This run uses the IHP SG13G2 PDK with a modified .lib file. The gates' delay, capacitance and power values were changed, so the results differ from those of the original IHP SG13G2. The other PDK files (.lef, .gds, wire RC) are unchanged.

## src/rtl/subtree_rr_arbiter.sv

```systemverilog
// Round-robin arbiter for the N_REQ children of a hierarchy node: registered one-hot grant,
// one dead GAP cycle between owners. Define SUBTREE_ARB_HOLD_LIMIT_EN to cap ownership at MAX_HOLD.
module subtree_rr_arbiter #(
  parameter int unsigned N_REQ    = 5,
  parameter int unsigned MAX_HOLD = 16,
  parameter int unsigned ID_W     = $clog2(N_REQ)
) (
  input  logic             clk,
  input  logic             rst,
  input  logic [N_REQ-1:0] req,
  output logic [N_REQ-1:0] gnt,
  output logic             gnt_valid,
  output logic [ID_W-1:0]  gnt_id,
  output logic             preempt
);

  typedef enum logic [1:0] {StIdle, StOwn, StGap} state_e;

  state_e           state_q, state_d;
  logic [N_REQ-1:0] gnt_q, gnt_d;
  logic [ID_W-1:0]  id_q, id_d;
  logic [ID_W-1:0]  last_q, last_d;
  logic             any_req;
  logic             owner_req;
  logic             hold_hit;
  logic [ID_W-1:0]  win_id;
  logic             win_found;
  int unsigned      cand;

`ifdef SUBTREE_ARB_HOLD_LIMIT_EN
  localparam int unsigned HoldW = $clog2(MAX_HOLD + 1);

  logic [HoldW-1:0] hold_q, hold_d;
  logic             preempt_q, preempt_d;

  assign hold_hit = (hold_q == HoldW'(MAX_HOLD));
  assign preempt  = preempt_q;
`else
  assign hold_hit = 1'b0;
  assign preempt  = 1'b0;
`endif

  assign any_req   = |req;
  // last_q always holds the current owner while in StOwn
  assign owner_req = req[last_q];

  // Scan from the child after the last owner, wrapping, so the last owner is searched last
  always_comb begin
    win_id    = '0;
    win_found = 1'b0;
    cand      = 0;
    for (int unsigned k = 1; k <= N_REQ; k++) begin
      cand = (int'(last_q) + k) % N_REQ;
      if (!win_found && req[cand]) begin
        win_found = 1'b1;
        win_id    = ID_W'(cand);
      end
    end
  end

  always_ff @(posedge clk or posedge rst) begin
    if (rst) begin
      state_q <= StIdle;
    end else begin
      state_q <= state_d;
    end
  end

  always_comb begin
    state_d = state_q;
    unique case (state_q)
      StIdle, StGap: state_d = win_found ? StOwn : StIdle;
      StOwn:         if (!owner_req || hold_hit) state_d = StGap;
      default:       state_d = StIdle;
    endcase
  end

  always_comb begin
    gnt_d  = '0;
    id_d   = '0;
    last_d = last_q;
`ifdef SUBTREE_ARB_HOLD_LIMIT_EN
    hold_d    = hold_q;
    preempt_d = 1'b0;
`endif
    unique case (state_q)
      StIdle, StGap: begin
        if (win_found) begin
          gnt_d  = {{(N_REQ-1){1'b0}}, 1'b1} << win_id;
          id_d   = win_id;
          last_d = win_id;
`ifdef SUBTREE_ARB_HOLD_LIMIT_EN
          hold_d = HoldW'(1);
`endif
        end
      end
      StOwn: begin
        if (state_d == StOwn) begin
          gnt_d = gnt_q;
          id_d  = id_q;
`ifdef SUBTREE_ARB_HOLD_LIMIT_EN
          if (!hold_hit) hold_d = hold_q + 1'b1;
`endif
        end else begin
`ifdef SUBTREE_ARB_HOLD_LIMIT_EN
          preempt_d = owner_req & hold_hit;
          hold_d    = '0;
`endif
        end
      end
      default: ;
    endcase
  end

  always_ff @(posedge clk or posedge rst) begin
    if (rst) begin
      gnt_q  <= '0;
      id_q   <= '0;
      last_q <= ID_W'(N_REQ - 1);
    end else begin
      gnt_q  <= gnt_d;
      id_q   <= id_d;
      last_q <= last_d;
    end
  end

`ifdef SUBTREE_ARB_HOLD_LIMIT_EN
  always_ff @(posedge clk or posedge rst) begin
    if (rst) begin
      hold_q    <= '0;
      preempt_q <= 1'b0;
    end else begin
      hold_q    <= hold_d;
      preempt_q <= preempt_d;
    end
  end
`endif

  assign gnt       = gnt_q;
  assign gnt_valid = |gnt_q;
  assign gnt_id    = id_q;

endmodule

```

## config.mk

```make
export PLATFORM = ihp-sg13g2
export DESIGN_NAME = subtree_rr_arbiter
export DESIGN_NICKNAME = d
export VERILOG_FILES = /design/src/rtl/subtree_rr_arbiter.sv
export SDC_FILE = /design/constraint.sdc
export NUM_CORES = 1
export LEC_CHECK = 0
export BUFFER_PORTS_ARGS = -buffer_cell sg13g2_buf_2
export CAP_MARGIN = 15
export CORE_MARGIN = 35
export CORE_UTILIZATION = 53
export CTS_CLUSTER_SIZE = 8
export DETAILED_ROUTE_END_ITERATION = 16
export LIB_FILES = /design/modified/sg13g2_stdcell_typ_1p20V_25C.lib
export PLACE_DENSITY_LB_ADDON = 0.2
export SYNTH_ARGS = -nofsm -noshare
export SYNTH_HDL_FRONTEND = slang
export SYNTH_SLANG_ARGS = --single-unit
```

## constraint.sdc

```tcl
create_clock -name clk -period 1.6 [get_ports clk]
set_input_delay 0.24 -clock clk [delete_from_list [all_inputs] [get_ports clk]]
set_output_delay 0.24 -clock clk [all_outputs]
set_load 0.02 [all_outputs]
```

## ihp-sg13g2_excerpts/config.mk

```make
# Excerpt of ihp-sg13g2/config.mk
# A value set with ?= is a default, which the design's own settings replace.
export DONT_USE_CELLS += \
sg13g2_lgcp_1 \
sg13g2_sighold \
sg13g2_slgcp_1 \
sg13g2_dfrbp_2
export IO_PLACER_V ?= Metal2
export IO_PLACER_H ?= Metal3
export MIN_ROUTING_LAYER    ?= Metal2
export MAX_ROUTING_LAYER    ?= Metal5
```

## ihp-sg13g2_excerpts/tech.lef

```lef
# Excerpt of ihp-sg13g2/lef/sg13g2_tech.lef
LAYER Metal1
  TYPE ROUTING ;
  DIRECTION HORIZONTAL ;
  PITCH 0.42 ;
  WIDTH 0.16 ;
END Metal1
LAYER Metal2
  TYPE ROUTING ;
  DIRECTION VERTICAL ;
  PITCH 0.48 ;
  WIDTH 0.20 ;
END Metal2
LAYER Metal3
  TYPE ROUTING ;
  DIRECTION HORIZONTAL ;
  PITCH 0.42 ;
  WIDTH 0.20 ;
END Metal3
LAYER Metal4
  TYPE ROUTING ;
  DIRECTION VERTICAL ;
  PITCH 0.48 ;
  WIDTH 0.20 ;
END Metal4
LAYER Metal5
  TYPE ROUTING ;
  DIRECTION HORIZONTAL ;
  PITCH 0.42 ;
  WIDTH 0.20 ;
END Metal5
# Excerpt of ihp-sg13g2/lef/sg13g2_stdcell.lef
SITE CoreSite
  CLASS CORE ;
  SIZE 0.48 BY 3.78 ;
END CoreSite
```

## ihp-sg13g2_excerpts/setRC.tcl

```tcl
# Excerpt of ihp-sg13g2/setRC.tcl
# Resistance in kohm and capacitance in pF, per um of wire. Final timing uses extracted values instead.
set_layer_rc -layer Metal2 -resistance 2.53519E-03 -capacitance 1.69121E-04
set_layer_rc -layer Metal3 -resistance 1.54329E-03 -capacitance 1.82832E-04
set_layer_rc -layer Metal4 -resistance 6.31424E-04 -capacitance 1.66454E-04
set_layer_rc -layer Metal5 -resistance 6.84051E-04 -capacitance 8.57431E-05
set_wire_rc -signal -resistance 2.07259E-03 -capacitance 1.73072E-04
set_wire_rc -clock -resistance 2.48603E-03 -capacitance 1.44812E-04
```

## ihp-sg13g2_excerpts/modified/cells.lib

```liberty
/* modified .lib (not the original values) */
/* Excerpt of the modified library that the flow read. It holds, for a selection of cell families,
   the type with the most total area after synthesis of the first run. Some cells of the worst setup
   path after layout of the first run are included. Delay tables are given for some arcs of that
   path, cut to the rows and columns near its slews and loads. Where several tables fit an arc's
   edges, the slowest sets its delay; tables that set no delay on this path are left out. The other
   tables are samples, cut to their first index points. Everything else is left out. */
/* /design/modified/sg13g2_stdcell_typ_1p20V_25C.lib (modified) */
library (sg13g2_stdcell_typ_1p20V_25C) {
  delay_model : table_lookup;
  capacitive_load_unit (1,pf);
  leakage_power_unit : "1pW";
  time_unit : "1ns";
  voltage_unit : "1V";
  nom_voltage : 1.2;
  power_lut_template (POWER_7x7ds1) {
    variable_1 : input_transition_time;
    variable_2 : total_output_net_capacitance;
  }
  lu_table_template (TIMING_DELAY_7x7ds1) {
    variable_1 : input_net_transition;
    variable_2 : total_output_net_capacitance;
  }
  power_lut_template (passive_POWER_7x1ds1) {
    variable_1 : input_transition_time;
  }
  cell (sg13g2_a21o_1) {
    area : 12.7008;
    cell_leakage_power : 311.843;
    pin (X) {
      direction : "output";
      function : "((A1*A2)+B1)";
      max_capacitance : 0.3;
    }
    pin (A1) {
      direction : "input";
      capacitance : 0.0026904;
      rise_capacitance : 0.00268288;
      fall_capacitance : 0.00269794;
    }
    pin (A2) {
      direction : "input";
      capacitance : 0.00277927;
      rise_capacitance : 0.00282288;
      fall_capacitance : 0.00273565;
    }
    pin (B1) {
      direction : "input";
      capacitance : 0.00260531;
      rise_capacitance : 0.002669;
      fall_capacitance : 0.00254164;
    }
  }
  cell (sg13g2_a221oi_1) {
    area : 14.5152;
    pin (Y) {
      direction : "output";
      function : "!((A1*A2)+(B1*B2)+C1)";
      max_capacitance : 0.3;
      timing () {
        related_pin : "A1";
        timing_sense : negative_unate;
        timing_type : combinational;
        when : "(A2 * B1 * !B2 * !C1)";
        cell_rise (TIMING_DELAY_7x7ds1) {
          index_1 ("0.0966, 0.174");
          index_2 ("0.001, 0.0234");
          values ( \
            "0.136488, 0.341178", \
            "0.156359, 0.364361" \
          );
        }
      }
    }
    pin (A1) {
      direction : "input";
      capacitance : 0.00293688;
      rise_capacitance : 0.00291184;
      fall_capacitance : 0.00296193;
    }
    pin (A2) {
      direction : "input";
      capacitance : 0.00297245;
      rise_capacitance : 0.00302025;
      fall_capacitance : 0.00292465;
    }
    pin (B1) {
      direction : "input";
      capacitance : 0.00289528;
      rise_capacitance : 0.00288705;
      fall_capacitance : 0.00290352;
    }
    pin (B2) {
      direction : "input";
      capacitance : 0.00299038;
      rise_capacitance : 0.0030544;
      fall_capacitance : 0.00292638;
    }
    pin (C1) {
      direction : "input";
      capacitance : 0.00282734;
      rise_capacitance : 0.00290404;
      fall_capacitance : 0.00275065;
    }
  }
  cell (sg13g2_and2_1) {
    area : 9.072;
    cell_leakage_power : 134.858;
    pin (X) {
      direction : "output";
      function : "(A*B)";
      max_capacitance : 0.3;
      timing () {
        related_pin : "A";
        timing_sense : positive_unate;
        timing_type : combinational;
        cell_rise (TIMING_DELAY_7x7ds1) {
          index_1 ("0.0186, 0.0966, 0.174");
          index_2 ("0.001, 0.0234");
          values ( \
            "0.0682864, 0.139134", \
            "0.101442, 0.173292", \
            "0.123199, 0.195901" \
          );
        }
      }
    }
    pin (A) {
      direction : "input";
      capacitance : 0.00284767;
      rise_capacitance : 0.00284969;
      fall_capacitance : 0.00284563;
    }
    pin (B) {
      direction : "input";
      capacitance : 0.00284045;
      rise_capacitance : 0.00290024;
      fall_capacitance : 0.00278067;
    }
  }
  cell (sg13g2_buf_2) {
    area : 9.072;
    pin (X) {
      direction : "output";
      function : "A";
      max_capacitance : 0.6;
      timing () {
        related_pin : "A";
        timing_sense : positive_unate;
        timing_type : combinational;
        cell_rise (TIMING_DELAY_7x7ds1) {
          index_1 ("0.174, 0.3294");
          index_2 ("0.001, 0.0468");
          values ( \
            "0.145989, 0.236132", \
            "0.189462, 0.284849" \
          );
        }
      }
    }
    pin (A) {
      direction : "input";
      capacitance : 0.0031693;
      rise_capacitance : 0.00322223;
      fall_capacitance : 0.00311638;
    }
  }
  cell (sg13g2_buf_8) {
    area : 23.5872;
    cell_leakage_power : 1004.4;
    pin (X) {
      direction : "output";
      function : "A";
      max_capacitance : 2.4;
    }
    pin (A) {
      direction : "input";
      capacitance : 0.0103646;
      rise_capacitance : 0.0105377;
      fall_capacitance : 0.0101915;
    }
  }
  cell (sg13g2_dfrbpq_1) {
    area : 48.9888;
    cell_leakage_power : 1000.61;
    pin (Q) {
      direction : "output";
      function : "IQ";
      max_capacitance : 0.3;
    }
    pin (CLK) {
      direction : "input";
      capacitance : 0.00243732;
      rise_capacitance : 0.00261303;
      fall_capacitance : 0.00223232;
      internal_power () {
        rise_power (passive_POWER_7x1ds1) {
          index_1 ("0.0186, 0.0966, 0.174");
          values ( \
            "0.00894791, 0.00863501, 0.00865639" \
          );
        }
      }
    }
    pin (D) {
      direction : "input";
      capacitance : 0.00124927;
      rise_capacitance : 0.00124039;
      fall_capacitance : 0.00125815;
    }
    pin (RESET_B) {
      direction : "input";
      capacitance : 0.00447626;
      rise_capacitance : 0.004485;
      fall_capacitance : 0.00446897;
    }
    ff (IQ,IQN) {
      clear : "RESET_B'";
      clocked_on : "CLK";
      next_state : "D";
    }
  }
  cell (sg13g2_dfrbpq_2) {
    area : 50.8032;
    pin (Q) {
      direction : "output";
      function : "IQ";
      max_capacitance : 0.6;
      timing () {
        related_pin : "CLK";
        timing_sense : non_unate;
        timing_type : rising_edge;
        cell_rise (TIMING_DELAY_7x7ds1) {
          index_1 ("0.0186, 0.0966, 0.174");
          index_2 ("0.001, 0.0468");
          values ( \
            "0.227771, 0.325373", \
            "0.278838, 0.376428", \
            "0.313772, 0.41134" \
          );
        }
      }
    }
    pin (CLK) {
      direction : "input";
      capacitance : 0.00244557;
      rise_capacitance : 0.00262158;
      fall_capacitance : 0.00224022;
    }
    pin (D) {
      direction : "input";
      capacitance : 0.00125249;
      rise_capacitance : 0.00124373;
      fall_capacitance : 0.00126125;
    }
    pin (RESET_B) {
      direction : "input";
      capacitance : 0.00451503;
      rise_capacitance : 0.00452415;
      fall_capacitance : 0.00450744;
    }
    ff (IQ,IQN) {
      clear : "RESET_B'";
      clocked_on : "CLK";
      next_state : "D";
    }
  }
  cell (sg13g2_inv_1) {
    area : 5.4432;
    cell_leakage_power : 105.845;
    pin (Y) {
      direction : "output";
      function : "!(A)";
      max_capacitance : 0.3;
      timing () {
        related_pin : "A";
        timing_sense : negative_unate;
        timing_type : combinational;
        cell_rise (TIMING_DELAY_7x7ds1) {
          index_1 ("0.0186, 0.0966");
          index_2 ("0.001, 0.0234");
          values ( \
            "0.0224155, 0.0925376", \
            "0.0434184, 0.138843" \
          );
        }
      }
    }
    pin (A) {
      direction : "input";
      capacitance : 0.00341227;
      rise_capacitance : 0.00347385;
      fall_capacitance : 0.00335069;
    }
  }
  cell (sg13g2_mux2_1) {
    area : 18.144;
    cell_leakage_power : 298.07;
    pin (X) {
      direction : "output";
      function : "(!S*A0)+(S*A1)";
      max_capacitance : 0.3;
      timing () {
        related_pin : "A0";
        timing_sense : positive_unate;
        timing_type : combinational;
        cell_fall (TIMING_DELAY_7x7ds1) {
          index_1 ("0.0186, 0.0966");
          index_2 ("0.001, 0.0234, 0.039");
          values ( \
            "0.126341, 0.223101, 0.271821", \
            "0.167418, 0.265595, 0.314558" \
          );
        }
      }
    }
    pin (A0) {
      direction : "input";
      capacitance : 0.00239127;
      rise_capacitance : 0.00242779;
      fall_capacitance : 0.00235475;
    }
    pin (A1) {
      direction : "input";
      capacitance : 0.00248076;
      rise_capacitance : 0.00251713;
      fall_capacitance : 0.0024444;
    }
    pin (S) {
      direction : "input";
      capacitance : 0.00434327;
      rise_capacitance : 0.00438307;
      fall_capacitance : 0.00430347;
    }
  }
  cell (sg13g2_nand2_1) {
    area : 7.2576;
    cell_leakage_power : 97.4947;
    pin (Y) {
      direction : "output";
      function : "!(A*B)";
      max_capacitance : 0.3;
      internal_power () {
        related_pin : "B";
        rise_power (POWER_7x7ds1) {
          index_1 ("0.0186, 0.0966, 0.174");
          index_2 ("0.001, 0.0234");
          values ( \
            "0.00122762, 0.00132047", \
            "0.00113161, 0.0012348", \
            "0.00120483, 0.00119599" \
          );
        }
      }
    }
    pin (A) {
      direction : "input";
      capacitance : 0.00308795;
      rise_capacitance : 0.00313257;
      fall_capacitance : 0.00304332;
    }
    pin (B) {
      direction : "input";
      capacitance : 0.00318659;
      rise_capacitance : 0.00331275;
      fall_capacitance : 0.00306041;
    }
  }
  cell (sg13g2_nand4_1) {
    area : 10.8864;
    pin (Y) {
      direction : "output";
      function : "!(A*B*C*D)";
      max_capacitance : 0.3;
      timing () {
        related_pin : "D";
        timing_sense : negative_unate;
        timing_type : combinational;
        cell_fall (TIMING_DELAY_7x7ds1) {
          index_1 ("0.0186, 0.0966");
          index_2 ("0.001, 0.0234");
          values ( \
            "0.0879337, 0.276543", \
            "0.115322, 0.307384" \
          );
        }
      }
    }
    pin (A) {
      direction : "input";
      capacitance : 0.003072;
      rise_capacitance : 0.00310564;
      fall_capacitance : 0.00303835;
    }
    pin (B) {
      direction : "input";
      capacitance : 0.00322106;
      rise_capacitance : 0.00332447;
      fall_capacitance : 0.00311765;
    }
    pin (C) {
      direction : "input";
      capacitance : 0.0032411;
      rise_capacitance : 0.00335811;
      fall_capacitance : 0.0031241;
    }
    pin (D) {
      direction : "input";
      capacitance : 0.00320929;
      rise_capacitance : 0.00333976;
      fall_capacitance : 0.00307884;
    }
  }
  cell (sg13g2_nor2_1) {
    area : 7.2576;
    cell_leakage_power : 97.8497;
    pin (Y) {
      direction : "output";
      function : "!(A+B)";
      max_capacitance : 0.3;
      timing () {
        related_pin : "A";
        timing_sense : negative_unate;
        timing_type : combinational;
        cell_rise (TIMING_DELAY_7x7ds1) {
          index_1 ("0.0186, 0.0966");
          index_2 ("0.001, 0.0234");
          values ( \
            "0.0432063, 0.178105", \
            "0.0675789, 0.210161" \
          );
        }
      }
    }
    pin (A) {
      direction : "input";
      capacitance : 0.00270621;
      rise_capacitance : 0.00268084;
      fall_capacitance : 0.00273157;
    }
    pin (B) {
      direction : "input";
      capacitance : 0.00259796;
      rise_capacitance : 0.00266357;
      fall_capacitance : 0.00253235;
    }
  }
  cell (sg13g2_o21ai_1) {
    area : 9.072;
    cell_leakage_power : 254.546;
    pin (Y) {
      direction : "output";
      function : "!((A1+A2)*B1)";
      max_capacitance : 0.3;
      timing () {
        related_pin : "A2";
        timing_sense : negative_unate;
        timing_type : combinational;
        cell_fall (TIMING_DELAY_7x7ds1) {
          index_1 ("0.0186, 0.0966");
          index_2 ("0.001, 0.0234");
          values ( \
            "0.0578039, 0.196499", \
            "0.0919714, 0.248049" \
          );
        }
      }
      internal_power () {
        related_pin : "B1";
        rise_power (POWER_7x7ds1) {
          index_1 ("0.0186, 0.0966, 0.174");
          index_2 ("0.001, 0.0234");
          values ( \
            "0.00122556, 0.00159721", \
            "0.00111457, 0.0014264", \
            "0.00122187, 0.00132172" \
          );
        }
      }
    }
    pin (A1) {
      direction : "input";
      capacitance : 0.00394471;
      rise_capacitance : 0.00405309;
      fall_capacitance : 0.00383634;
    }
    pin (A2) {
      direction : "input";
      capacitance : 0.0039085;
      rise_capacitance : 0.00412722;
      fall_capacitance : 0.00368978;
    }
    pin (B1) {
      direction : "input";
      capacitance : 0.00375527;
      rise_capacitance : 0.00386056;
      fall_capacitance : 0.00364998;
    }
  }
  cell (sg13g2_or2_1) {
    area : 9.072;
    pin (X) {
      direction : "output";
      function : "(A+B)";
      max_capacitance : 0.3;
      timing () {
        related_pin : "B";
        timing_sense : positive_unate;
        timing_type : combinational;
        cell_rise (TIMING_DELAY_7x7ds1) {
          index_1 ("0.0966, 0.174, 0.3294");
          index_2 ("0.001, 0.0234, 0.039");
          values ( \
            "0.0898192, 0.158794, 0.204005", \
            "0.112105, 0.181956, 0.226999", \
            "0.142919, 0.216379, 0.261199" \
          );
        }
      }
    }
    pin (A) {
      direction : "input";
      capacitance : 0.00271563;
      rise_capacitance : 0.00270523;
      fall_capacitance : 0.00272601;
    }
    pin (B) {
      direction : "input";
      capacitance : 0.00252683;
      rise_capacitance : 0.00258386;
      fall_capacitance : 0.0024698;
    }
  }
  cell (sg13g2_or2_2) {
    area : 10.8864;
    cell_leakage_power : 295.889;
    pin (X) {
      direction : "output";
      function : "(A+B)";
      max_capacitance : 0.6;
    }
    pin (A) {
      direction : "input";
      capacitance : 0.0027017;
      rise_capacitance : 0.00268881;
      fall_capacitance : 0.0027146;
    }
    pin (B) {
      direction : "input";
      capacitance : 0.00251199;
      rise_capacitance : 0.00256963;
      fall_capacitance : 0.00245434;
    }
  }
  cell (sg13g2_tielo) {
    area : 7.2576;
    cell_leakage_power : 96.6062;
    pin (L_LO) {
      direction : "output";
      function : "0";
    }
  }
  cell (sg13g2_xor2_1) {
    area : 14.5152;
    cell_leakage_power : 253.199;
    pin (X) {
      direction : "output";
      function : "(A^B)";
      max_capacitance : 0.3;
      timing () {
        related_pin : "A";
        timing_sense : non_unate;
        timing_type : combinational;
        cell_rise (TIMING_DELAY_7x7ds1) {
          index_1 ("0.0186, 0.0966");
          index_2 ("0.001, 0.0234, 0.039");
          values ( \
            "0.0575517, 0.186854, 0.275412", \
            "0.0855928, 0.219292, 0.308138" \
          );
        }
      }
    }
    pin (A) {
      direction : "input";
      capacitance : 0.00706668;
      rise_capacitance : 0.00715079;
      fall_capacitance : 0.00698256;
    }
    pin (B) {
      direction : "input";
      capacitance : 0.0063168;
      rise_capacitance : 0.00641663;
      fall_capacitance : 0.00621697;
    }
  }
}
```

(results with the modified .lib)
Cells and area after synthesis of the first run, for the excerpt's cell types
Cells by type: dfrbpq_1 (count 12, area 587.9 um^2); o21ai_1 (count 20, area 181.4 um^2); nand2_1 (count 21, area 152.4 um^2); a21o_1 (count 10, area 127.0 um^2); and2_1 (count 8, area 72.6 um^2); mux2_1 (count 4, area 72.6 um^2); nor2_1 (count 10, area 72.6 um^2); buf_8 (count 3, area 70.8 um^2); a221oi_1 (count 4, area 58.1 um^2); inv_1 (count 8, area 43.5 um^2); nand4_1 (count 4, area 43.5 um^2); xor2_1 (count 1, area 14.5 um^2); or2_2 (count 1, area 10.9 um^2); buf_2 (count 1, area 9.1 um^2); or2_1 (count 1, area 9.1 um^2); tielo (count 1, area 7.3 um^2); other types (21) (count 67, area 732.7 um^2); total (count 176, area 2265.9 um^2).

Cell delays on the worst setup path of the routed design of the first run
With extracted wires. A load is pins plus wire; the timer also models wire resistance, so a delay can differ from the table's value at that load.

Kind: reg2reg. Launch clock arrival: 0.2110 ns.

Arcs: dfrbpq_2 (timing arc CLK -> Q, edges rise -> rise, input wire delay 0.0000 ns, input transition 0.0825 ns, load 0.0297 pF, arc delay 0.3306 ns); buf_1 (timing arc A -> X, edges rise -> rise, input wire delay 0.0001 ns, input transition 0.0969 ns, load 0.0085 pF, arc delay 0.1305 ns); mux2_1 (timing arc S -> X, edges rise -> fall, input wire delay 0.0000 ns, input transition 0.0562 ns, load 0.0064 pF, arc delay 0.2220 ns); mux2_1 (timing arc A0 -> X, edges fall -> fall, input wire delay 0.0001 ns, input transition 0.0567 ns, load 0.0038 pF, arc delay 0.1585 ns); a22oi_1 (timing arc B2 -> Y, edges fall -> rise, input wire delay 0.0000 ns, input transition 0.0486 ns, load 0.0174 pF, arc delay 0.1603 ns); buf_2 (timing arc A -> X, edges rise -> rise, input wire delay 0.0002 ns, input transition 0.1839 ns, load 0.0143 pF, arc delay 0.1750 ns); a21o_1 (timing arc B1 -> X, edges rise -> rise, input wire delay 0.0001 ns, input transition 0.0563 ns, load 0.0060 pF, arc delay 0.0852 ns); nand4_1 (timing arc D -> Y, edges rise -> fall, input wire delay 0.0001 ns, input transition 0.0400 ns, load 0.0048 pF, arc delay 0.1278 ns); a221oi_1 (timing arc A1 -> Y, edges fall -> rise, input wire delay 0.0001 ns, input transition 0.0974 ns, load 0.0178 pF, arc delay 0.2898 ns); or2_1 (timing arc B -> X, edges rise -> rise, input wire delay 0.0002 ns, input transition 0.2821 ns, load 0.0156 pF, arc delay 0.1806 ns); o21ai_1 (timing arc A2 -> Y, edges rise -> fall, input wire delay 0.0003 ns, input transition 0.0790 ns, load 0.0067 pF, arc delay 0.1227 ns).

Data arrival time: 2.1953 ns. Data required time: 1.6427 ns. Slack: -0.5526 ns.

(results with the modified .lib)
==> results of run 1 <==
-- layout by cell type (no fill, tap or decap), types with 2 or more instances in the layout --
cell type / count
mux2_1: 4
a21oi_1: 9
mux2_2: 3
inv_1: 8
nor2_1: 10
nand3_1: 10
buf_1: 68
dfrbpq_2: 3
nor2b_1: 8
a21o_1: 10
and3_1: 2
a221oi_1: 4
nand4_1: 4
a22oi_1: 8
nand2_1: 19
o21ai_1: 20
dfrbpq_1: 9
nand2_2: 2
buf_2: 28
and2_1: 8
nor3_1: 3
nand2b_1: 6
a21oi_2: 2
-- layer usage --
layer | global-route usage [%] | vias up | wire length, um
Metal2 | 10.9 | 774 | 3000
Metal4 | 0 | 0 | 328
Metal3 | 6.65 | 83 | 2490
Metal1 | - | 806 | -
Metal5 | 0 | - | 0
-- final cells by class --
| type | count | share of cell area (%) |
|---|---|---|
| clock buffer | 4 | 1.19 |
| inverter | 9 | 1.76 |
| multi-input combinational | 144 | 51.5 |
| sequential | 12 | 20.6 |
| tie | 1 | 0.251 |
| timing repair buffer | 92 | 24.7 |
-- sequential cells by signal (all words and copies together), names as in the netlist --
signal,flops
gnt,5
gnt_id,2
last_q,3
state_q,2
-- power by group through the flow --
stage	clock network, mW	logic (mW)	registers [mW]
after floorplan	0	1.01	0.554
after global routing	0.112	1.79	0.554
after CTS	0.0995	1.57	0.541
after detailed placement	0	1.52	0.550
after global placement	0	1.45	0.548
final	0.0973	1.65	0.547
-- cells by family (layout without fill, tap and decap cells) --
group           Yosys count  in the layout
other cells               1              1
xor+xnor                  1              1
mux                       8              8
simple gates             81             81
flops                    12             12
buf+inv                  19            105
compound gates           54             54
-- worst paths after layout --
check,startpoint,to,cells past startpoint
max in group asynchronous,rst,gnt[0],3
worst min-delay path,rst,last_q[2],2
worst max register to register,last_q[0],gnt[1],10
worst min register to register,state_q[1],state_q[1],2
worst max-delay path,last_q[0],gnt[1],10
min in group clk,state_q[1],state_q[1],2
-- timing repair --
action / 4_1_cts / 5_1_grt
setup endpoints to repair: 11 / 11
setup buffers: 4 / 4
pin swaps: 10 / 5
resized for setup: 6 / 2
==> flow_metrics.env, run 1 <==
export IMPL_status="finished, violations left"
export IMPL_failed_checks="negative setup slack"
export IMPL_slew_headroom_pct=88.8
export IMPL_routabilityCongestion=0.489
export IMPL_worstSkewPairLatency_ps=210
export IMPL_setup_slack_ps=-553
export IMPL_wl_per_cell_um=22.2
export IMPL_grt_antenna_before_repair=0
export IMPL_core_rowCount=16
export IMPL_drive_gt1_share_pct=17.2
export IMPL_drt_vias_per_instance=6.35
export IMPL_synth_compound_area_share_pct=25.3
export IMPL_synth_common_cells="nand2_1, o21ai_1, dfrbpq_1"
export IMPL_grt_overflow=0
export IMPL_placed_area_sq_mm=0.00277
export IMPL_multi_input_area_sq_mm=0.00149
export IMPL_hold_viol_final=0
export IMPL_crit_buf_inv=2
export IMPL_nNetsFinal=270
export IMPL_critPathKind="register to register"
export IMPL_rsz0062_at_grt="yes"
export IMPL_synth_area_leaders="dfrbpq_1, o21ai_1, nand2_1"
export IMPL_drt_wl_total_um=5810
export IMPL_required_ps=1640
export IMPL_place_hpwl_um=4860
export IMPL_synthesis_instances=176
export IMPL_finalCritPeriodShare_pct=135
export IMPL_p_comb_share_pct=71.9
export IMPL_netlist_area_leader_share_pct=25.9
export IMPL_p_per_area_mw_per_mm2=794
export IMPL_arrival_ps=2200
export IMPL_ir_worst_vdd_uv=9110
export IMPL_start_util_pct=57.4
export IMPL_syn2layout_area_growth_pct=27.4
export IMPL_die_area_sq_mm=0.0183
export IMPL_path_clk_slew_ps=80
export IMPL_synth_avg_cell_area_sq_um=12.9
export IMPL_track_usage_pct=4.27
export IMPL_fin_tns_setup_ps=-4960
export IMPL_cp_cell_sequence="buf_1 -> mux2_1 -> mux2_1 -> a22oi_1 -> buf_2 -> a21o_1 -> nand4_1 -> a221oi_1 -> or2_1 -> o21ai_1"
export IMPL_r2r_setup_slack_ps=-550
export IMPL_drv_fanout=0
export IMPL_grt_pass1_vias=1567
export IMPL_end_kind="register"
export IMPL_setup_viol=11
export IMPL_crit_slowest_cell="dfrbpq_2"
export IMPL_ys_ff_latch=12
export IMPL_vias=1663
export IMPL_place_ws_ps=-465
export IMPL_synth_comb_area_leader="simple AND/OR/NAND/NOR gates"
export IMPL_yosysSeqAreaShare_pct=25.9
export IMPL_switching_share_pct=50.1
export IMPL_nWellTaps=0
export IMPL_antenna_cells=0
export IMPL_numCtsBuffers=3
export IMPL_yosysUniqueCellTypes=37
export IMPL_dp_cells=250
export IMPL_cts_sinks=12
export IMPL_coreArea_sq_mm=0.00395
export IMPL_critical_path_top_delay_family="compound AO/OA/AOI/OAI gates"
export IMPL_dr_pass1_iters=4
export IMPL_clkPwrFrac_pct=4.2
export IMPL_fmax_mhz=465
export IMPL_ioPinCount=17
export IMPL_p_int_mw=1.14
export IMPL_cap_viol_max_count=0
export IMPL_worstPathMaxFanout=7
export IMPL_synthMuxAreaShare_pct=7.53
export IMPL_fill_cells=204
export IMPL_period_minus_slack_ps=2150
export IMPL_synth_top_cell_by_area="dfrbpq_1"
export IMPL_p_leak_nw=130
export IMPL_cpMostUsedCell="mux2_1"
export IMPL_fp_dieH_um=135
export IMPL_synth_xor_area_share_pct=0.641
export IMPL_holdBufCountCts=0
export IMPL_grt_max_degree=9
export IMPL_yosysMostFrequentCell="nand2_1"
export IMPL_yosys_area_share_simple_pct=31.6
export IMPL_tightest_slew_ps=282
export IMPL_hold_slack_ps=378
export IMPL_final_seq_area_sq_um=593
export IMPL_timing_final_max_slew_violations=0
export IMPL_final_util_pct=73.1
export IMPL_cts_htree_levels=1
export IMPL_worstSetupStartpointType="register"
export IMPL_syn_num_nets=183
export IMPL_final_cell_area_sq_mm=0.00289
export IMPL_hold_path_class="primary input to async pin"
export IMPL_syn_area_sq_mm=0.00227
export IMPL_root_buffer="buf_2"
export IMPL_drt_initial_drc_count=102
export IMPL_die_w_um=135
export IMPL_yosysWarnings=1
export IMPL_slowest_delay_ps=330
export IMPL_clk_path_buf_depth=2
export IMPL_drtAntennaViolNets=0
export IMPL_io_buffers=15
export IMPL_p_switching_mw=1.15
export IMPL_cts_tree="done"
export IMPL_total_power_mw=2.29
export IMPL_synthFlopType="dfrbpq_1"
export IMPL_finalNonFillerCells=262
export IMPL_grt_pass1_wl_um=9300
export IMPL_p_seq_share_pct=23.9
export IMPL_drc_errors=0
export IMPL_fin_skew_ps=1.08
Power figures use the tool's default switching activity.
==> inputs of run 2 (changes only) <==
--- a/config.mk
+++ b/config.mk
@@ -8,7 +8,7 @@
 export BUFFER_PORTS_ARGS = -buffer_cell sg13g2_buf_2
 export CAP_MARGIN = 15
 export CORE_MARGIN = 35
-export CORE_UTILIZATION = 53
+export CORE_UTILIZATION = 25
 export CTS_CLUSTER_SIZE = 8
 export DETAILED_ROUTE_END_ITERATION = 16
 export LIB_FILES = /design/modified/sg13g2_stdcell_typ_1p20V_25C.lib
(results with the modified .lib)
==> run 2 against run 1 <==
The flow still finishes with violations (negative setup slack). Power rose by 1.8%. Wire length fell by 2.2%. Combinational power about the same. Clock-buffer cell count stayed put. Fmax up 8.6%. First-iteration DRC count is 39% lower. Sequential share of layout area is 0.45 points lower. Die area is 49% higher. Utilization is 39 points lower. Via count is 11% lower. Highest routed layer unchanged.
==> flow_metrics.env, run 2 (synthesis results as in run 1) <==
export IMPL_status="finished, violations left"
export IMPL_failed_checks="negative setup slack"
export IMPL_path_depth=9
export IMPL_arrival_ps=2020
export IMPL_drive_gt1_share_pct=19.5
export IMPL_die_w_um=165
export IMPL_cts_tree="done"
export IMPL_critical_path_top_delay_family="compound AO/OA/AOI/OAI gates"
export IMPL_hold_slack_ps=398
export IMPL_clkPwrFrac_pct=5.7
export IMPL_start_util_pct=26.3
export IMPL_coreArea_sq_mm=0.00862
export IMPL_final_util_pct=34.1
export IMPL_dp_cells=247
export IMPL_switching_share_pct=47.9
export IMPL_crit_start="last_q[0]"
export IMPL_setup_slack_ps=-381
export IMPL_grt_overflow=0
export IMPL_p_comb_share_pct=71.7
export IMPL_cpMostUsedCell="mux2_1"
export IMPL_drt_wl_total_um=5680
export IMPL_worstPathMaxFanout=5
export IMPL_worstSkewPairLatency_ps=220
export IMPL_nNetsFinal=265
export IMPL_cts_htree_levels=1
export IMPL_cap_viol_max_count=0
export IMPL_crit_slowest_cell="dfrbpq_2"
export IMPL_drv_fanout=0
export IMPL_p_switching_mw=1.12
export IMPL_place_hpwl_um=4860
export IMPL_wl_per_cell_um=22.1
export IMPL_grt_pass1_vias=1473
export IMPL_p_per_area_mw_per_mm2=792
export IMPL_drtAntennaViolNets=0
export IMPL_critPathKind="register to register"
export IMPL_period_minus_slack_ps=1980
export IMPL_grt_pass1_wl_um=8920
export IMPL_cts_sinks=12
export IMPL_rr_endpoint="gnt[2]"
export IMPL_core_rowCount=24
export IMPL_drt_initial_drc_count=62
export IMPL_grt_antenna_before_repair=0
export IMPL_path_clk_slew_ps=60
export IMPL_slew_headroom_pct=89.7
export IMPL_grt_max_degree=9
export IMPL_antenna_cells=0
export IMPL_drc_errors=0
export IMPL_rsz0062_at_grt="yes"
export IMPL_cp_cell_sequence="mux2_1 -> mux2_1 -> a22oi_1 -> a21o_1 -> nand4_1 -> a221oi_1 -> buf_2 -> nand2_1 -> o21ai_1"
export IMPL_largest_reg_flops=5
export IMPL_nWellTaps=0
export IMPL_ioPinCount=17
export IMPL_io_buffers=15
export IMPL_p_int_mw=1.21
export IMPL_drt_vias_per_instance=5.73
export IMPL_fin_skew_ps=5.35
export IMPL_finalNonFillerCells=257
export IMPL_fmax_mhz=505
export IMPL_routabilityCongestion=0.461
export IMPL_most_common_layout_cells="buf_1, o21ai_1, buf_2"
export IMPL_mostFrequentLayoutCell="buf_1"
export IMPL_crit_path_end="gnt[2]"
export IMPL_vias=1472
export IMPL_hold_path_class="primary input to async pin"
export IMPL_r2r_setup_slack_ps=-380
export IMPL_crit_buf_inv=1
export IMPL_hold_viol_final=0
export IMPL_required_ps=1640
export IMPL_die_area_sq_mm=0.0273
export IMPL_fp_dieH_um=165
export IMPL_finalCritPeriodShare_pct=124
export IMPL_worstSetupStartpointType="register"
export IMPL_clk_path_buf_depth=2
export IMPL_dr_pass1_iters=4
export IMPL_p_leak_nw=604
export IMPL_ir_worst_vdd_uv=4790
export IMPL_end_kind="register"
export IMPL_slowest_delay_ps=310
export IMPL_total_power_mw=2.33
export IMPL_setup_viol=11
export IMPL_numCtsBuffers=3
export IMPL_r2r_cells=9
export IMPL_tightest_slew_ps=258
export IMPL_syn2layout_area_growth_pct=29.9
export IMPL_root_buffer="buf_4"
export IMPL_timing_final_max_slew_violations=0
export IMPL_track_usage_pct=2.84
export IMPL_reg2reg_from="last_q[0]"
export IMPL_p_seq_share_pct=22.6
[run 2: changes by cell type in the layout (fill, tap and decap cells not counted), moves of 3 or more]
cell     previous run  this run
buf_8               0         3
nand2_2             2         5
buf_1              68        63
buf_2              28        20
buf_4               0         5
nand2_1            19        16
[run 2: area by class of cell]
class                   instances  area, sq um
fillers                       599         5680
multi-input cells             144         1510
repair buffers                 87          731
flip-flops and latches         12          591
clock buffers                   4         50.8
inverters                       9         50.8
tie cells                       1         7.26
[run 2: repair_timing]
item / CTS / global route
hold buffers: 0 / 0
resized for setup: 11 / 3
setup buffers: 5 / 3
endpoints found under the setup margin: 11 / 11
pin swaps: 13 / 9
[run 2: worst min-delay path by stage]
stage               startpoint  slack [ps]  cells past startpoint          to
floorplan           state_q[1]         360                      2  state_q[1]
global placement    state_q[1]         380                      2  state_q[1]
detailed placement   gnt_id[0]         380                      1   gnt_id[0]
CTS                        rst         410                      2   last_q[0]
global route               rst         420                      2   last_q[0]
finish                     rst         400                      2   last_q[0]
[run 2: stage by stage]
step,setup TNS (ps),instance area [sq um],setup slack [ps]
after floorplan,-854,2280,-148
after global placement,-3210,2790,-417
after detailed placement,-2870,2790,-372
after CTS,-3150,2930,-358
after global routing,-4560,2940,-510
final,-3160,2940,-381
[run 2: power groups by stage]
stage | registers [mW] | logic [mW] | clock network [mW]
after floorplan | 0.554 | 1.01 | 0
after detailed placement | 0.531 | 1.57 | 0
after CTS | 0.531 | 1.66 | 0.136
final | 0.528 | 1.67 | 0.132
after global placement | 0.529 | 1.61 | 0
after global routing | 0.540 | 1.85 | 0.150
[run 2: routing by layer]
layer   GRT usage [%]  routed length, um  up-vias
Metal5              0                  0        -
Metal4              0                106        0
Metal3           4.26               2310       14
Metal2           7.44               3270      661
Metal1              -                  -      797
==> inputs of run 3 (changes only) <==
--- a/config.mk
+++ b/config.mk
@@ -7,6 +7,8 @@
 export LEC_CHECK = 0
 export BUFFER_PORTS_ARGS = -buffer_cell sg13g2_buf_2
 export CAP_MARGIN = 15
+export CELL_PAD_IN_SITES_DETAIL_PLACEMENT = 0
+export CELL_PAD_IN_SITES_GLOBAL_PLACEMENT = 1
 export CORE_MARGIN = 35
 export CORE_UTILIZATION = 25
 export CTS_CLUSTER_SIZE = 8
(results with the modified .lib)
==> run 3 against run 2 <==
The flow still finishes with violations (negative setup slack). Hold slack lost 23 ps. Via count grew 3.0%. Power shrank 0.85%. Largest power group unchanged.
==> flow_metrics.env, run 3 (synthesis results as in run 1) <==
export IMPL_dp_cells=251
export IMPL_setup_slack_ps=-423
export IMPL_rsz0062_at_grt="yes"
export IMPL_drt_vias_per_instance=5.85
export IMPL_crit_start="last_q[0]"
export IMPL_die_area_sq_mm=0.0273
export IMPL_fmax_mhz=494
export IMPL_drt_wl_total_um=6010
export IMPL_antenna_cells=0
export IMPL_crit_buf_inv=3
export IMPL_die_w_um=165
export IMPL_drtAntennaViolNets=0
export IMPL_fill_cells=611
export IMPL_nWellTaps=0
export IMPL_cts_htree_levels=1
export IMPL_drive_gt1_share_pct=18.1
export IMPL_grt_max_degree=9
export IMPL_numCtsBuffers=3
export IMPL_worstPathMaxFanout=8
export IMPL_fin_tns_setup_ps=-3790
export IMPL_dr_pass1_iters=4
export IMPL_ir_worst_vdd_uv=6330
export IMPL_crit_slowest_cell="dfrbpq_2"
export IMPL_slew_headroom_pct=89.6
export IMPL_ioPinCount=17
export IMPL_required_ps=1630
export IMPL_holdBufCountCts=0
export IMPL_drc_errors=0
export IMPL_critPathKind="register to register"
export IMPL_worstSetupStartpointType="register"
export IMPL_setup_viol=11
export IMPL_grt_pass1_vias=1564
export IMPL_worstSkewPairLatency_ps=220
export IMPL_cap_viol_max_count=0
export IMPL_track_usage_pct=3.00
export IMPL_grt_pass1_wl_um=9470
export IMPL_hold_path_class="primary input to async pin"
export IMPL_finalNonFillerCells=259
export IMPL_routabilityCongestion=0.482
export IMPL_status="finished, violations left"
export IMPL_slowest_delay_ps=340
export IMPL_drt_initial_drc_count=74
export IMPL_timing_final_max_slew_violations=0
export IMPL_hold_viol_final=0
export IMPL_start_util_pct=26.3
export IMPL_finalCritPeriodShare_pct=126
export IMPL_cp_cell_sequence="buf_2 -> mux4_1 -> and2_1 -> a21oi_2 -> buf_1 -> o21ai_1 -> a221oi_1 -> buf_2 -> nand2_1 -> o21ai_1"
export IMPL_critical_path_top_delay_family="compound AO/OA/AOI/OAI gates"
export IMPL_largest_reg_flops=5
export IMPL_tightest_slew_ps=261
export IMPL_path_clk_slew_ps=60
export IMPL_syn2layout_area_growth_pct=28.8
export IMPL_vias=1516
export IMPL_reg2reg_from="last_q[0]"
export IMPL_most_common_layout_cells="buf_1, buf_2, o21ai_1"
export IMPL_end_kind="register"
export IMPL_drv_fanout=0
export IMPL_p_per_area_mw_per_mm2=792
export IMPL_grt_overflow=0
export IMPL_fin_skew_ps=4.61
export IMPL_failed_checks="negative setup slack"
export IMPL_io_buffers=15
export IMPL_arrival_ps=2050
export IMPL_wl_per_cell_um=23.2
export IMPL_mostFrequentLayoutCell="buf_1"
export IMPL_root_buffer="buf_4"
export IMPL_grt_antenna_before_repair=0
export IMPL_p_leak_nw=605
export IMPL_total_power_mw=2.31
export IMPL_nNetsFinal=267
export IMPL_cts_tree="done"
export IMPL_core_rowCount=24
export IMPL_period_minus_slack_ps=2020
export IMPL_place_hpwl_um=5180
export IMPL_final_util_pct=33.9
export IMPL_coreArea_sq_mm=0.00862
export IMPL_fp_dieH_um=165
export IMPL_cts_sinks=12
export IMPL_clk_path_buf_depth=2
[run 3: cell types whose count changed in the layout (fill, tap and decap cells not counted), moves of 2 or more]
cell and delta:
a21oi_2 -2, buf_4 -2, a21oi_1 +2, buf_2 +4
[run 3: per-stage QoR]
| step | setup WS, ps | hold slack, ps | cell area (sq um) |
|---|---|---|---|
| after floorplan | -148 | 361 | 2280 |
| after global placement | -451 | 374 | 2790 |
| after detailed placement | -492 | 381 | 2790 |
| after CTS | -388 | 379 | 2890 |
| after global routing | -527 | 388 | 2920 |
| final | -423 | 375 | 2920 |
[run 3: final cells by class]
| class | count | area (sq um) | area share [%] |
|---|---|---|---|
| multi-input combinational | 144 | 1500 | 51.3 |
| timing repair buffer | 89 | 722 | 24.7 |
| sequential | 12 | 591 | 20.3 |
| clock buffer | 4 | 50.8 | 1.74 |
| inverter | 9 | 50.8 | 1.74 |
| tie | 1 | 7.26 | 0.249 |
[run 3: worst register-to-register path, stage delays in order (launching register included)]
cell and delay (ps):
dfrbpq_2 340, buf_2 160, mux4_1 340, and2_1 130
a21oi_2 110, buf_1 120, o21ai_1 80, a221oi_1 170
buf_2 170, nand2_1 80, o21ai_1 140
[run 3: power breakdown]
part           switching, mW  internal (mW)
combinational          0.977          0.655
sequential            0.0766          0.472
clock                 0.0663         0.0645
total                   1.12           1.19
[run 3: path summary, 6_finish.rpt]
| check | endpoint | slack, ps | depth (start not counted) |
|---|---|---|---|
| hold / removal | last_q[2] | 380 | 2 |
| max in group asynchronous | gnt_id[1] | 850 | 3 |
| setup / recovery | gnt[0] | -420 | 10 |
| setup reg to reg | gnt[0] | -420 | 10 |
| hold reg to reg | state_q[1] | 390 | 2 |
| min in group clk | state_q[1] | 390 | 2 |
[run 3: timing repair]
item                                    in CTS  in global routing
pin swaps                                    6                  4
setup buffers                                4                  1
gates cloned                                 0                  0
gates resized for setup                      5                  6
endpoints found under the setup margin      11                 11
endpoints found under the hold margin        0                  0
[run 3: routing by layer]
metal / up-vias / GRT usage, % / wire length [um]
Metal2: 669 / 7.56 / 3280
Metal1: 801 / - / -
Metal4: 0 / 0.0831 / 215
Metal3: 46 / 4.67 / 2520
Metal5: - / 0 / 0
